===== config.mk =====
export PLATFORM = ihp-sg13g2
export DESIGN_NAME = portgroup_rx_capture
export DESIGN_NICKNAME = d
export VERILOG_FILES = /design/src/rtl/portgroup_rx_capture.sv
export SDC_FILE = /design/constraint.sdc
export NUM_CORES = 1
export LEC_CHECK = 0
export BUFFER_PORTS_ARGS = -buffer_cell sg13g2_buf_4
export CORE_UTILIZATION = 40
export DETAILED_ROUTE_END_ITERATION = 8
export PLACE_DENSITY = 0.72
export SYNTH_ARGS = -nofsm -noshare
export SYNTH_HDL_FRONTEND = slang
export SYNTH_SLANG_ARGS = --single-unit

===== constraint.sdc =====
create_clock -name main_clk_i -period 1.8 [get_ports main_clk_i]
set_input_delay 0.18 -clock main_clk_i [delete_from_list [all_inputs] [get_ports main_clk_i]]
set_output_delay 0.18 -clock main_clk_i [all_outputs]
set_load 0.02 [all_outputs]

===== src/rtl/portgroup_rx_capture.sv =====
// Pair-assembling capture stage feeding the portgroup RX register interface.
// Two consecutive stream words are presented together on data0_o/data1_o.
module portgroup_rx_capture #(
    parameter int width_p    = 8,
    parameter int cntwidth_p = 4
) (
    input  logic                  main_clk_i,
    input  logic                  main_rst_an_i,
    input  logic                  ctrl_ena_i,
    input  logic                  rx_valid_i,
    output logic                  rx_ready_o,
    input  logic [width_p-1:0]    rx_data_i,
    output logic [width_p-1:0]    data0_o,
    output logic [width_p-1:0]    data1_o,
    output logic                  pair_vld_o,
    input  logic                  pair_ack_i,
    output logic                  ovf_o,
    input  logic                  ovf_clr_i,
    output logic [cntwidth_p-1:0] frame_cnt_o
);

    typedef enum logic [1:0] {
        IDLE = 2'd0,
        LO   = 2'd1,
        HI   = 2'd2,
        FULL = 2'd3
    } state_t;

    localparam logic [cntwidth_p-1:0] cnt_one = 1;

    state_t                  state_q;
    logic [width_p-1:0]      stage_q;
    logic [width_p-1:0]      data0_q;
    logic [width_p-1:0]      data1_q;
    logic                    pair_vld_q;
    logic                    ovf_q;
    logic [cntwidth_p-1:0]   cnt_q;
    logic                    xfer;

    assign rx_ready_o  = (state_q != IDLE);
    assign xfer        = rx_valid_i & rx_ready_o;
    assign data0_o     = data0_q;
    assign data1_o     = data1_q;
    assign pair_vld_o  = pair_vld_q;
    assign ovf_o       = ovf_q;
    assign frame_cnt_o = cnt_q;

    always_ff @(posedge main_clk_i or negedge main_rst_an_i) begin
        if (!main_rst_an_i) begin
            state_q    <= IDLE;
            stage_q    <= '0;
            data0_q    <= '0;
            data1_q    <= '0;
            pair_vld_q <= 1'b0;
            ovf_q      <= 1'b0;
            cnt_q      <= '0;
        end else begin
            // The overflow set below is assigned later, so it beats a same-edge clear.
            if (ovf_clr_i) begin
                ovf_q <= 1'b0;
            end
            if (!ctrl_ena_i) begin
                state_q    <= IDLE;
                pair_vld_q <= 1'b0;
            end else begin
                case (state_q)
                    IDLE: state_q <= LO;
                    LO: begin
                        if (xfer) begin
                            stage_q <= rx_data_i;
                            state_q <= HI;
                        end
                    end
                    HI: begin
                        if (xfer) begin
                            data0_q    <= stage_q;
                            data1_q    <= rx_data_i;
                            pair_vld_q <= 1'b1;
                            cnt_q      <= cnt_q + cnt_one;
                            state_q    <= FULL;
                        end
                    end
                    FULL: begin
                        if (pair_ack_i) begin
                            pair_vld_q <= 1'b0;
                            if (xfer) begin
                                stage_q <= rx_data_i;
                                state_q <= HI;
                            end else begin
                                state_q <= LO;
                            end
                        end else if (xfer) begin
                            ovf_q <= 1'b1;
                        end
                    end
                    default: state_q <= IDLE;
                endcase
            end
        end
    end

endmodule

===== ihp-sg13g2_excerpts/config.mk =====
# From ihp-sg13g2/config.mk (excerpt)
# The design's config.mk overrides what is set with ?=.
export DONT_USE_CELLS += \
sg13g2_lgcp_1 \
sg13g2_sighold \
sg13g2_slgcp_1 \
sg13g2_dfrbp_2
export IO_PLACER_V ?= Metal2
export IO_PLACER_H ?= Metal3
export MIN_ROUTING_LAYER    ?= Metal2
export MAX_ROUTING_LAYER    ?= Metal5

===== ihp-sg13g2_excerpts/tech.lef =====
# From ihp-sg13g2/lef/sg13g2_tech.lef (excerpt)
LAYER Metal1
  TYPE ROUTING ;
  DIRECTION HORIZONTAL ;
  PITCH 0.42 ;
  WIDTH 0.16 ;
END Metal1
LAYER Metal2
  TYPE ROUTING ;
  DIRECTION VERTICAL ;
  PITCH 0.48 ;
  WIDTH 0.20 ;
END Metal2
LAYER Metal3
  TYPE ROUTING ;
  DIRECTION HORIZONTAL ;
  PITCH 0.42 ;
  WIDTH 0.20 ;
END Metal3
LAYER Metal4
  TYPE ROUTING ;
  DIRECTION VERTICAL ;
  PITCH 0.48 ;
  WIDTH 0.20 ;
END Metal4
LAYER Metal5
  TYPE ROUTING ;
  DIRECTION HORIZONTAL ;
  PITCH 0.42 ;
  WIDTH 0.20 ;
END Metal5
# From ihp-sg13g2/lef/sg13g2_stdcell.lef (excerpt)
SITE CoreSite
  CLASS CORE ;
  SIZE 0.48 BY 3.78 ;
END CoreSite

===== ihp-sg13g2_excerpts/setRC.tcl =====
# From ihp-sg13g2/setRC.tcl (excerpt)
# kohm/um and pF/um, for estimates until the routed wires are extracted.
set_layer_rc -layer Metal2 -resistance 2.53519E-03 -capacitance 1.69121E-04
set_layer_rc -layer Metal3 -resistance 1.54329E-03 -capacitance 1.82832E-04
set_layer_rc -layer Metal4 -resistance 6.31424E-04 -capacitance 1.66454E-04
set_layer_rc -layer Metal5 -resistance 6.84051E-04 -capacitance 8.57431E-05
set_wire_rc -signal -resistance 2.07259E-03 -capacitance 1.73072E-04
set_wire_rc -clock -resistance 2.48603E-03 -capacitance 1.44812E-04

===== ihp-sg13g2_excerpts/cells.lib =====
/* Parts of the Liberty data used for synthesis and timing (excerpt, values as in the source).
   Cells: for some kinds of gate, the type with the most total area after synthesis of the first
   run. Some cells of the worst setup path after synthesis of the first run are included. Delay
   tables are given for some arcs of that path. Where several tables fit an arc's edges, the slowest
   sets its delay; tables that set no delay on this path are left out. The other tables are samples,
   cut to their first index points. Other cells, attributes and tables are omitted. */
/* ihp-sg13g2/lib/sg13g2_stdcell_typ_1p20V_25C.lib */
library (sg13g2_stdcell_typ_1p20V_25C) {
  delay_model : table_lookup;
  capacitive_load_unit (1,pf);
  leakage_power_unit : "1pW";
  time_unit : "1ns";
  voltage_unit : "1V";
  nom_temperature : 25;
  nom_voltage : 1.2;
  operating_conditions (sg13g2_stdcell_typ_1p20V_25C) {
    process : 1;
    temperature : 25;
    voltage : 1.2;
  }
  power_lut_template (POWER_7x7ds1) {
    variable_1 : input_transition_time;
    variable_2 : total_output_net_capacitance;
  }
  lu_table_template (TIMING_DELAY_7x7ds1) {
    variable_1 : input_net_transition;
    variable_2 : total_output_net_capacitance;
  }
  power_lut_template (passive_POWER_7x1ds1) {
    variable_1 : input_transition_time;
  }
  cell (sg13g2_dfrbpq_1) {
    area : 48.9888;
    cell_leakage_power : 510.516;
    pin (Q) {
      direction : "output";
      function : "IQ";
      timing () {
        related_pin : "CLK";
        timing_sense : non_unate;
        timing_type : rising_edge;
        cell_fall (TIMING_DELAY_7x7ds1) {
          index_1 ("0.0186, 0.0966, 0.174, 0.3294, 0.6408, 1.263, 2.5074");
          index_2 ("0.001, 0.0234, 0.039, 0.0648, 0.108, 0.18, 0.3");
          values ( \
            "0.154285, 0.209118, 0.243731, 0.300859, 0.396453, 0.555453, 0.820278", \
            "0.191894, 0.246853, 0.281603, 0.338701, 0.434144, 0.593605, 0.857955", \
            "0.217177, 0.272107, 0.306819, 0.363899, 0.459339, 0.618299, 0.883161", \
            "0.253708, 0.308658, 0.343414, 0.400468, 0.495945, 0.654813, 0.919667", \
            "0.304544, 0.359502, 0.394272, 0.451322, 0.546755, 0.705678, 0.97054", \
            "0.373717, 0.428682, 0.463415, 0.520528, 0.615938, 0.774976, 1.03977", \
            "0.460282, 0.51517, 0.549932, 0.607023, 0.702482, 0.861511, 1.12629" \
          );
        }
      }
    }
    pin (CLK) {
      direction : "input";
      capacitance : 0.00276968;
      internal_power () {
        rise_power (passive_POWER_7x1ds1) {
          index_1 ("0.0186, 0.0966");
          values ( \
            "0.0110468, 0.0106605" \
          );
        }
      }
    }
    pin (D) {
      direction : "input";
      capacitance : 0.00141962;
    }
    pin (RESET_B) {
      direction : "input";
      capacitance : 0.00508666;
    }
    ff (IQ,IQN) {
      clear : "RESET_B'";
      clocked_on : "CLK";
      next_state : "D";
    }
  }
  cell (sg13g2_mux2_1) {
    area : 18.144;
    cell_leakage_power : 246.339;
    pin (X) {
      direction : "output";
      function : "(!S*A0)+(S*A1)";
      timing () {
        related_pin : "S";
        timing_sense : negative_unate;
        timing_type : combinational;
        when : "(A0 * !A1)";
        cell_fall (TIMING_DELAY_7x7ds1) {
          index_1 ("0.0186, 0.0966, 0.174, 0.3294, 0.6408, 1.263, 2.5074");
          index_2 ("0.001, 0.0234, 0.039, 0.0648, 0.108, 0.18, 0.3");
          values ( \
            "0.138607, 0.204684, 0.240811, 0.299048, 0.395457, 0.555442, 0.821987", \
            "0.171992, 0.237997, 0.274246, 0.332492, 0.428918, 0.58914, 0.855724", \
            "0.193266, 0.259153, 0.295551, 0.353757, 0.450214, 0.610351, 0.876965", \
            "0.223782, 0.289763, 0.326061, 0.384371, 0.480781, 0.640974, 0.90745", \
            "0.268417, 0.334422, 0.370815, 0.429111, 0.525507, 0.685743, 0.952196", \
            "0.330238, 0.396961, 0.433315, 0.491585, 0.588106, 0.748273, 1.01484", \
            "0.412935, 0.481315, 0.517845, 0.576458, 0.672935, 0.833431, 1.0999" \
          );
        }
      }
      internal_power () {
        related_pin : "S";
        rise_power (POWER_7x7ds1) {
          index_1 ("0.0186, 0.0966, 0.174");
          index_2 ("0.001, 0.0234, 0.039");
          values ( \
            "0.00907677, 0.00945737, 0.00948487", \
            "0.00898543, 0.00934673, 0.00940513", \
            "0.00895423, 0.00924473, 0.00930633" \
          );
        }
      }
    }
    pin (A0) {
      direction : "input";
      capacitance : 0.00278055;
    }
    pin (A1) {
      direction : "input";
      capacitance : 0.00288461;
    }
    pin (S) {
      direction : "input";
      capacitance : 0.00505031;
    }
  }
  cell (sg13g2_nand3_1) {
    area : 9.072;
    cell_leakage_power : 87.1848;
    pin (Y) {
      direction : "output";
      function : "!(A*B*C)";
    }
    pin (A) {
      direction : "input";
      capacitance : 0.00287977;
    }
    pin (B) {
      direction : "input";
      capacitance : 0.00300949;
    }
    pin (C) {
      direction : "input";
      capacitance : 0.00297917;
    }
  }
  cell (sg13g2_nor2b_1) {
    area : 9.072;
    cell_leakage_power : 130.258;
    pin (Y) {
      direction : "output";
      function : "!(A+!B_N)";
    }
    pin (A) {
      direction : "input";
      capacitance : 0.00292348;
    }
    pin (B_N) {
      direction : "input";
      capacitance : 0.00226593;
    }
  }
  cell (sg13g2_xor2_1) {
    area : 14.5152;
    cell_leakage_power : 184.817;
    pin (X) {
      direction : "output";
      function : "(A^B)";
    }
    pin (A) {
      direction : "input";
      capacitance : 0.00574527;
    }
    pin (B) {
      direction : "input";
      capacitance : 0.00513561;
    }
  }
}

# [After elaboration in Yosys (flattened, before gate mapping)]
# Index checks and enable logic that the tools add are counted.
[totals] register_bits=32 out_inout_bits=23 in_bits=14 elab_cells=42
[classes] bitwise_logic=1 eq_ne=8 n_reduce_logical=7 mux=18 add_sub_neg=1
[ops] cell="$mux W8" n=2
[ops] cell="$pmux W8 S2" n=1
[ops] cell="$reduce_and A3 Y1" n=4
[ops] cell="$mux W2" n=5
[ops] cell="$ne A3 B3 Y1 const B" n=3
[ops] cell="$mux W1" n=8
[ops] cell="$pmux W2 S4" n=1
[ops] cell="$add A4 B1 Y4 const B" n=1
[ops] cell="$eq A2 B2 Y1 const B" n=2
[ops] cell="$reduce_bool A2 Y1" n=2
[ops] cell="$ne A3 B1 Y1 const B" n=1
[ops] cell="$eq A2 B1 Y1 const B" n=1
[ops] cell="$logic_not A2 Y1" n=1
[ops] cell="$ne A2 B2 Y1 const B" n=1
[ops] cell="$pmux W1 S2" n=1
[ops] cell="$and A1 B1 Y1" n=1

# [Logic depth before layout (Yosys ltp)]
# Gate-level depths: netlist of the first run.
[depth] depth_word=6 depth_mapped=4 ltp_nobuf=3

# [Least setup slack after synthesis of the first run]
# OpenSTA, ideal clock, no wires.
[synth_timing] path_kind="register to register" from="register state_q[0]" to="register data0_q[0] (netlist: data0_o[0])" required_time_ns=1.678 setup_slack_ns=0.865 stages_incl_launch_ff=5 t_arrival_ns=0.813 period_less_slack_ns=0.935 setup_time_ns=0.122 path_cell_list="dfrbpq_1 -> nand2b_2 -> nor2_2 -> buf_8 -> mux2_1"
[synth_via] elab_chain_cells=3 word_cells_on_any_way=4
[synth_rtl] item="from (decl)" line_no="31" rtl="state_t state_q;"
[synth_rtl] item="from (signal assigned)" line_no="50" rtl="state_q <= IDLE;"
[synth_rtl] item="from (signal assigned)" line_no="63" rtl="state_q <= IDLE;"
[synth_rtl] item="from (signal assigned)" line_no="67" rtl="IDLE: state_q <= LO;"
[synth_rtl] item="$reduce_bool A2 Y1" line_no="40" rtl="assign rx_ready_o = (state_q != IDLE);"
[synth_rtl] item="$and A1 B1 Y1" line_no="41" rtl="assign xfer = rx_valid_i & rx_ready_o;"
[synth_rtl] item="$reduce_and A3 Y1 (no source line) (*)"
[synth_rtl] item="to (signal assigned)" line_no="76" rtl="data0_q <= stage_q;"
[synth_rtl] item="to (decl)" line_no="33" rtl="logic [width_p-1:0] data0_q;"
# Every way passes the cells marked *; elsewhere a longest branch is shown, timed or not.
# A chain may end at the register's enable or synchronous reset.

# [Final worst setup path of the first run]
[layout_timing] from="register state_q[0]" to="register stage_q[6]"
[layout_via] elab_chain_cells=5 word_cells_on_any_way=10
[layout_rtl] item="$reduce_bool A2 Y1" line_no="40"
[layout_rtl] item="$and A1 B1 Y1" line_no="41"
[layout_rtl] item="$mux W8 (2 in a row)"
[layout_rtl] item="$pmux W8 S2" line_no="66" rtl="case (state_q)"
[layout_rtl] item="to (signal assigned)" line_no="70" rtl="stage_q <= rx_data_i;"
[layout_rtl] item="to (signal assigned)" line_no="87" rtl="stage_q <= rx_data_i;"
[layout_rtl] item="to (decl)" line_no="32" rtl="logic [width_p-1:0] stage_q;"
# Several ways; a longest one is shown, not always the timed one. The select of a mux whose other input is x is not followed.

# [Use of the excerpt's cells after synthesis of the first run]
[synth_cells_by_type] lib_cell="dfrbpq_1" n=32 area_um2=1567.6
[synth_cells_by_type] lib_cell="mux2_1" n=17 area_um2=308.4
[synth_cells_by_type] lib_cell="xor2_1" n=3 area_um2=43.5
[synth_cells_by_type] lib_cell="nand3_1" n=3 area_um2=27.2
[synth_cells_by_type] lib_cell="nor2b_1" n=3 area_um2=27.2
[synth_cells_by_type] lib_cell="types not in the excerpt (16)" n=30 area_um2=379.1
[synth_cells_by_type] lib_cell="all cells" n=88 area_um2=2353.2

# [Worst setup path after synthesis of the first run, arc by arc]
# OpenSTA, ideal clock, no wires.
[synth_launch] path_kind="register to register" launch_clk_at_ns=0.0000
[synth_path_arcs] lib_cell="dfrbpq_1" pins="CLK->Q" edge_in_out="rise->fall" in_slew_ns=0.0000 fanout=7 load_cap_pF=0.0191 cell_delay_ns=0.1896 out_arrival_ns=0.1896
[synth_path_arcs] lib_cell="nand2b_2" pins="A_N->Y" edge_in_out="fall->fall" in_slew_ns=0.0664 fanout=5 load_cap_pF=0.0166 cell_delay_ns=0.1430 out_arrival_ns=0.3326
[synth_path_arcs] lib_cell="nor2_2" pins="B->Y" edge_in_out="fall->rise" in_slew_ns=0.0718 fanout=8 load_cap_pF=0.0443 cell_delay_ns=0.1843 out_arrival_ns=0.5170
[synth_path_arcs] lib_cell="buf_8" pins="A->X" edge_in_out="rise->rise" in_slew_ns=0.1994 fanout=10 load_cap_pF=0.0510 cell_delay_ns=0.1447 out_arrival_ns=0.6617
[synth_path_arcs] lib_cell="mux2_1" pins="S->X" edge_in_out="rise->fall" in_slew_ns=0.0459 fanout=1 load_cap_pF=0.0014 cell_delay_ns=0.1516 out_arrival_ns=0.8132
[synth_capture] t_arrival_ns=0.8132 required_time_ns=1.6779 setup_slack_ns=0.8647

==> results of run 1 <==
[metal layers]
layer / share of wire [%] / global-route usage [%] / wire [um]
Metal2: 52 / 10.8 / 1910
Metal3: 48 / 7.86 / 1790
Metal4: 0.35 / 0 / 13
Metal5: 0 / 0 / 0
[cells by family (layout without fill, tap and decap cells)]
kind of cell | after synthesis | count (layout) | synth area share [%]
AOI/OAI and AO/OA | 4 | 4 | 1.85
xor gates and xnor gates | 4 | 4 | 2.47
buffers and inverters | 4 | 53 | 1.85
DFF | 32 | 32 | 66.6
muxes | 24 | 24 | 19.0
and+or+nand+nor | 20 | 20 | 8.17
[stage by stage]
step | power [mW] | util (%)
3_5_place_dp | 1.80 | 52.7
5_1_grt | 2.20 | 55.0
6_report | 2.11 | 55.0
2_1_floorplan | 1.53 | -
3_3_place_gp | 1.78 | 52.7
4_1_cts | 2.13 | 55.0
[how the worst max path moves through the flow]
stage | endpoint | startpoint
6_report | stage_q[6] | state_q[0]
3_3_place_gp | stage_q[3] | rx_valid_i
4_1_cts | stage_q[6] | state_q[0]
2_1_floorplan | data0_o[0] | state_q[0]
5_1_grt | stage_q[6] | state_q[0]
3_5_place_dp | stage_q[6] | rx_valid_i
[placed cells by master (no fill, tap or decap)]
cell type  count
a21o_1         1
a22oi_1        2
and3_1         1
buf_1          6
buf_4         45
dfrbpq_1      32
inv_1          2
mux2_1        17
mux2_2         7
nand2_1        3
nand2_2        1
nand2b_1       2
nand2b_2       1
nand3_1        3
nor2_2         1
nor2b_1        3
nor3_1         3
o21ai_1        1
or2_2          2
xnor2_1        1
xor2_1         3
[final cells by class]
type / instances / area share [%]
Sequential cell: 32 / 52.0
Multi-Input combinational cell: 52 / 24.6
Timing Repair Buffer: 42 / 18.8
Clock buffer: 9 / 4.33
Inverter: 2 / 0.361
[power by group through the flow]
stage                     combinational [mW]  sequential [mW]  clock (mW)
after floorplan                        0.134             1.40           0
after global placement                 0.456             1.33           0
after detailed placement               0.463             1.33           0
after CTS                              0.466             1.32       0.343
after global routing                   0.486             1.34       0.376
final                                  0.453             1.32       0.334
[registers in the layout (all words and copies together) (netlist names)]
signal       flops
state_q          2
pair_vld_o       1
data1_o          8
frame_cnt_o      4
stage_q          8
data0_o          8
ovf_o            1
==> summary.md, run 1 <==
| Metric | Value |
|---|---|
| Max-fanout violation count | 0 |
| Top FF cell, synth | dfrbpq_1 |
| #FFs+latches synth | 32 |
| Post-CTS Setup Bufs | 0 |
| Switch Pwr | 0.417 mW |
| Syn. warnings | 1 |
| Post-synth top cells | 32 x dfrbpq_1, 17 x mux2_1, 7 x mux2_2 |
| P&R area growth vs syn | 28.2% |
| Leak | around 180 nW |
| Register area | 0.00157 mm2 |
| Syn avg cell area | about 27 um2 |
| Reg2Reg Depth | 3 |
| ANT nets after route | 0 |
| Fin crit share | 62.9% |
| Worst-path clk slew | around 0.040 ns |
| Share of cells above drive strength 1 | between 40% and 50% |
| CTS resizes | 0 |
| Slowest cell on the critical path | nor2b_1 |
| Skew final | between 0.002 and 0.0025 ns |
| Max frequency | 883 MHz |
| Die area | 0.0125 mm2 |
| Worst Tran Pin Value | 0.463 ns |
| CP Capture Type | register |
| Slew margin rel. | between 80% and 90% |
| RePlAce Congestion | 0.503 |
| Hold path endpoint | state_q[0] |
| Status | finished, final reports clean |
| Area after DPL | slightly below 0.003 mm2 |
| Cells after Synth | 88 |
| Syn nets | 102 |
| Core area | 0.00548 mm2 |
| Root buffer cell | buf_4 |
| Kind of critical path | reg -> reg |
| Crit path launch type | register |
| Max clock buf depth | 2 |
| H-tree levels | 3 |
| Final net count | 153 |
| Global Route Usage Sum | about 4.6% |
| Hold Crit Class | in -> reg |
| Standard-cell rows | 19 |
| Total negative slack | 0 ns |
| Worst Hold Launch | ctrl_ena_i |
| Inserted Clock Buffers | 9 |
| Clock latency on the worst-skew pair | 0.21 ns |
| First-pass GRT wire length | around 6 mm |
| Diode count | 0 |
| PD cells | around 700 mW/mm2 |
| Worst Hold Depth | 2 |
| IO Port Bufs | 36 |
| Largest net degree at the start of global routing | 9 |
| Dpl ws | between 0.6 and 0.7 ns |
| Sequential Power Share | 62.6% |
| Fin cells | ~140 |
| Hold Slack | 0.136 ns |
| Fillers | ~280 |
| WP depth | 3 |
| Placed cell count | between 100 and 150 |
| CTS Sinks | 32 |
| Net Sw Frac | between 10% and 20% |
| Sequential area share after synthesis | 66.6% |
| Remaining DRCs | 0 |
| Vias in the first global route | approximately 890 |
| DIE HEIGHT | about 110 um |
| Wire per inst | roughly 27 um |
| CTS tree | done |
| Worst-path cell chain | nand3_1, nor2b_1, mux2_1 |
| Routed wire length | between 3 and 4 mm |
| Hold_buf cts | 0 |
| Synth Cell Area | 0.00235 mm2 |
| Largest area contributor in the netlist | dfrbpq_1 |
| CP Data Required Time | approximately 1.9 ns |
| Die width | 112 um |
| Initial antenna violation count | 0 |
| Crit-path max cell delay | roughly 0.39 ns |
| Yosys cell types | 21 |
| Critical path's top delay family | simple AND/OR/NAND/NOR gates |
| Post-synth top area share | between 60% and 70% |
| Vias per Instance | 5.69 |
| Most common cell in the synthesized netlist | dfrbpq_1 |
| DR pass1 iterations | 4 |
| I/O pins | 37 |
| Worst endpoint data arrival time | 1.22 ns |
| Final hold violation count | 0 |
| Worst-path fanout max | 8 |
| Pint | around 1.7 mW |
| Total gr overflow | 0 |
| Final WS setup | between 0.6 and 0.7 ns |
| Max-Cap Viols | 0 |
| Area of the multi-input gates | 742 um2 |
| Post-detail-place hpwl | between 2 and 3 mm |
| Period minus WS final | approximately 1.1 ns |
| R2R Path End | stage_q[6] |
| Slew Viols, Final | 0 |
| Comb pwr share | between 20% and 30% |
| RSZ-0062 raised after global routing | no |
| TAP cells | 0 |
| Routed vias | 780 |
| Initial Util | 42.9% |
| Final instance area | around 0.0030 mm2 |
| Clk pwr share | about 16% |
| CP bufs+invs | 0 |
| Synth area leaders | dfrbpq_1 67%, mux2_1 13%, mux2_2 5.9%, xor2_1 1.9%, nand3_1 1.2% |
| R2r setup slk | approximately 0.67 ns |
| # setup viols final | 0 |
| R2R Path Start | state_q[0] |
| DR iter-0 viols | 32 |
| Maximum VDD drop | about 0.0041 V |
No activity file was read; power rests on OpenSTA's default activity.
==> run 2: changes to the inputs <==
- PLACE_DENSITY: 0.72 -> 0.75
- clock period: 1.8 -> 1.04 ns (I/O delays scaled with it)
==> run 2 against run 1 <==
Compared with the run above:
- cell area increased by 2.2%
- register-to-register slack got worse by 0.54 ns
- largest cell class unchanged
- sequential power is 73% higher
- highest routed layer unchanged
- sequential cell count is the same
- clock power increased by 73%
==> summary.md, run 2 (synthesized netlist as in run 1, its figures left out) <==
| Metric | Value |
|---|---|
| Total Power | 3.65 mW |
| CTS tree | done |
| Kind of critical path | reg -> reg |
| Wire per inst | around 27 um |
| Slew margin rel. | approximately nine tenths |
| Die area | roughly 0.012 mm2 |
| Vias in the first global route | ~940 |
| Final core occ | 56.3% |
| First-pass GRT wire length | between 6 and 7 mm |
| Leak | 172 nW |
| Period minus WS final | between 0.9 and 1 ns |
| PD cells | 1180 mW/mm2 |
| Routed vias | 812 |
| Max frequency | around 1100 MHz |
| R2R Path End | stage_q[6] |
| R2r setup slk | around 0.13 ns |
| Max-fanout violation count | 0 |
| Worst Tran Pin Value | 0.223 ns |
| Total gr overflow | 0 |
| RSZ-0062 raised after global routing | no |
| Hold_buf cts | 0 |
| Root buffer cell | buf_4 |
| Routed wire length | around 3.8 mm |
| Hold path endpoint | pair_vld_o |
| Worst Hold Depth | 2 |
| DR iter-0 viols | 23 |
| Remaining DRCs | 0 |
| Max clock buf depth | 2 |
| Clock latency on the worst-skew pair | roughly 0.21 ns |
| Status | finished, final reports clean |
| Final hold violation count | 0 |
| Worst endpoint data arrival time | ~1.0 ns |
| Initial antenna violation count | 0 |
| Crit path launch type | register |
| Maximum VDD drop | between 0.007 and 0.008 V |
| Diode count | 0 |
| ANT nets after route | 0 |
| # setup viols final | 0 |
| Total negative slack | 0 ns |
| Initial Util | 42.9% |
| Worst-path fanout max | 6 |
| Dpl ws | slightly above 0.06 ns |
| Final WS setup | between 0.1 and 0.15 ns |
| Post-detail-place hpwl | 3.07 mm |
| P&R area growth vs syn | 31.1% |
| Final net count | 160 |
| Max-Cap Viols | 0 |
| Standard-cell rows | 19 |
| TAP cells | 0 |
| Global Route Usage Sum | about 4.8% |
| DR pass1 iterations | 4 |
| Fin crit share | between 80 and 90% |
| Skew final | ~0.0032 ns |
| Inserted Clock Buffers | 9 |
| Worst Hold Launch | ctrl_ena_i |
| Share of cells above drive strength 1 | about 43% |
| CP Capture Type | register |
| CP Data Required Time | ~1.1 ns |
| Most common cell after layout, fill and taps aside | buf_4 |
| CTS Sinks | 32 |
| Most frequent cells in the layout | 46 x buf_4, 32 x dfrbpq_1, 17 x mux2_1 |
| Reg2Reg Depth | 5 |
| I/O pins | 37 |
| Largest net degree at the start of global routing | 9 |
| Worst-path clk slew | around 0.04 ns |
| DIE HEIGHT | 112 um |
| H-tree levels | 3 |
| RePlAce Congestion | 0.490 |
| IO Port Bufs | 36 |
| R2R Path Start | state_q[0] |
| Vias per Instance | 5.64 |
| Hold Crit Class | in -> reg |
| Die width | between 100 and 150 um |
| Slew Viols, Final | 0 |
| Core area | approximately 0.0055 mm2 |
| Fillers | a little under 300 |
-- run 2: what timing repair did --
action,4_1_cts,5_1_grt
resized for setup,0,3
endpoints found under the setup margin,0,10
setup buffers,0,1
-- run 2: area by class of cell --
| class | count | area, um2 | area share [%] |
|---|---|---|---|
| flip-flops and latches | 32 | 1570 | 50.8 |
| repair buffers | 49 | 630 | 20.4 |
| inverters | 2 | 10.9 | 0.353 |
| clock buffers | 9 | 131 | 4.24 |
| multi-input cells | 52 | 746 | 24.2 |
-- run 2: worst max path at each step --
stage | to | depth (start not counted) | start
final | stage_q[6] | 5 | state_q[0]
after global routing | stage_q[6] | 5 | state_q[0]
after CTS | data1_o[3] | 4 | state_q[0]
after detailed placement | data1_o[3] | 4 | state_q[0]
after global placement | data1_o[3] | 4 | state_q[0]
after floorplan | data0_o[0] | 4 | state_q[0]
-- run 2: metal layers --
layer | share of wire (%) | track usage [%] | wire length (um)
Metal2 | 53 | 11.8 | 2040
Metal3 | 46 | 7.89 | 1760
Metal4 | 0.81 | 0 | 31
Metal5 | 0 | 0 | 0
-- run 2: worst max-delay path, stage by stage (launching register included) --
cell and delay [ns]:
dfrbpq_1 0.18, buf_1 0.12, nand3_1 0.14, nor2b_2 0.08, buf_2 0.12, mux2_1 0.16
-- run 2: report_power, final --
group          switching (mW)  total [mW]  internal (mW)
combinational           0.316       0.791          0.474
clock                   0.263       0.579          0.315
sequential              0.144        2.28           2.14
total                   0.723        3.65           2.93
-- run 2: stage by stage --
step / instances / hold WS [ns] / area [um2]
final: 144 / 0.0603 / 3080
after global routing: 144 / 0.0391 / 3080
after CTS: 143 / 0.0524 / 3070
after detailed placement: 134 / 0.272 / 2940
after global placement: 134 / 0.275 / 2940
after floorplan: 88 / 0.194 / 2350
==> run 3: changes to the inputs <==
- CORE_UTILIZATION: 40 -> 44
- PLACE_DENSITY: 0.75 -> 0.81
- RECOVER_POWER: unset -> 100
==> run 3 against run 2 <==
Compared with the run above:
- global-route usage grew 0.15 points
- worst setup slack lost 0.043 ns
- via count grew 1.4%
- core utilization grew 2.5 points
- total power shrank 4.8%
- cell count shrank 2.8%
- register-to-register slack lost 0.04 ns
- first-iteration DRC count grew 48%
- hold slack lost 0.0031 ns
- highest routed layer unchanged
==> summary.md, run 3 (synthesized netlist as in run 1, its figures left out) <==
| Metric | Value |
|---|---|
| RSZ-0062 raised after global routing | no |
| DIE HEIGHT | between 100 and 150 um |
| Final hold violation count | 0 |
| Crit path launch type | register |
| Initial antenna violation count | 0 |
| Slew margin rel. | 91.1% |
| Die area | between 0.01 and 0.015 mm2 |
| Area of the multi-input gates | about 740 um2 |
| Clock latency on the worst-skew pair | approximately 0.21 ns |
| Maximum VDD drop | roughly 0.0043 V |
| Standard-cell rows | 18 |
| Routed vias | 823 |
| Hold_buf cts | 0 |
| ANT nets after route | 0 |
| Max clock buf depth | 2 |
| Total gr overflow | 0 |
| Share of cells above drive strength 1 | about a quarter |
| Most frequent cells in the layout | 32 x dfrbpq_1, 30 x buf_1, 21 x buf_4 |
| Post-detail-place hpwl | ~3 mm |
| Worst Tran Pin Value | 0.224 ns |
| TAP cells | 0 |
| Worst-path fanout max | 8 |
| Wire per inst | 27.2 um |
| Fillers | roughly 260 |
| Core area | approximately 0.0049 mm2 |
| CP Capture Type | register |
| CTS tree | done |
| Worst-path clk slew | approximately 0.040 ns |
| Global Route Usage Sum | 4.95% |
| First-pass GRT wire length | 6.20 mm |
| CTS Sinks | 32 |
| IO Port Bufs | 36 |
| Initial Util | 47.7% |
| Final net count | 156 |
| Register area | approximately 0.0016 mm2 |
| P&R area growth vs syn | 23.2% |
| Remaining DRCs | 0 |
| # setup viols final | 0 |
| RePlAce Congestion | between 0.4 and 0.5 |
| Skew final | ~0.0031 ns |
| Leak | between 100 and 150 nW |
| Max-Cap Viols | 0 |
| Max frequency | 1040 MHz |
| DR pass1 iterations | 4 |
| PD cells | between 1000 and 1500 mW/mm2 |
| Fin crit share | 92.1% |
| Vias per Instance | 5.88 |
| Most common cell after layout, fill and taps aside | dfrbpq_1 |
| Routed wire length | roughly 3.8 mm |
| H-tree levels | 3 |
| DR iter-0 viols | 34 |
| Post-CTS Setup Bufs | 0 |
| Max-fanout violation count | 0 |
| Total negative slack | 0 ns |
| Die width | roughly 110 um |
| Root buffer cell | buf_4 |
| Worst endpoint data arrival time | ~1.1 ns |
| Largest net degree at the start of global routing | 9 |
| Vias in the first global route | about 920 |
| Kind of critical path | reg -> reg |
| I/O pins | 37 |
| Hold Crit Class | in -> reg |
| CTS resizes | 0 |
| Inserted Clock Buffers | 9 |
| Period minus WS final | between 0.9 and 1 ns |
| Diode count | 0 |
| Status | finished, final reports clean |
| Slew Viols, Final | 0 |
| Final core occ | approximately three fifths |
| CP Data Required Time | approximately 1.1 ns |
-- run 3: stage by stage --
step	cells	cell area (um2)	power (mW)	hold WS (ns)	setup WS [ns]
6_report	140	2900	3.48	0.0573	0.0822
5_1_grt	140	2900	3.62	0.0427	0.0214
4_1_cts	140	3070	3.70	0.0531	0.0711
3_5_place_dp	131	2940	3.12	0.277	0.0831
3_3_place_gp	131	2940	3.09	0.271	0.122
2_1_floorplan	88	2350	2.65	0.194	0.105
-- run 3: area by class of cell --
cell class                 instances  share of cell area, %
multi-input combinational         52                   25.6
timing repair buffer              45                   15.5
clock buffer                       9                   4.51
sequential                        32                   54.1
inverter                           2                  0.375
-- run 3: worst max-delay path, cell delays in order, from the launching register on --
cell,delay (ns)
dfrbpq_1,0.24
nand2b_2,0.12
nor2_2,0.17
buf_8,0.14
mux2_2,0.18
-- run 3: final timing paths --
check | startpoint | endpoint | slack (ns) | depth (start not counted)
worst max register to register | state_q[1] | data0_o[7] | 0.08 | 4
min in group asynchronous | main_rst_an_i | stage_q[5] | 0.13 | 1
worst min register to register | frame_cnt_o[3] | frame_cnt_o[3] | 0.28 | 1
worst min-delay path | ctrl_ena_i | pair_vld_o | 0.06 | 2
worst max-delay path | state_q[1] | data0_o[7] | 0.08 | 4
max in group asynchronous | main_rst_an_i | data0_o[0] | 0.61 | 2
-- run 3: power by group --
part,switching [mW],internal [mW]
sequential,0.134,2.14
clock,0.264,0.315
combinational,0.323,0.302
total,0.721,2.75
-- run 3: metal layers --
layer   part of all wire [%]  routed length, um  track usage (%)  vias to the layer above
Metal1                     -                  -                -                      440
Metal2                    55               2100             12.7                      378
Metal3                    44               1680             7.72                        5
Metal4                  0.84                 32                0                        0
Metal5                     0                  0                0                        -
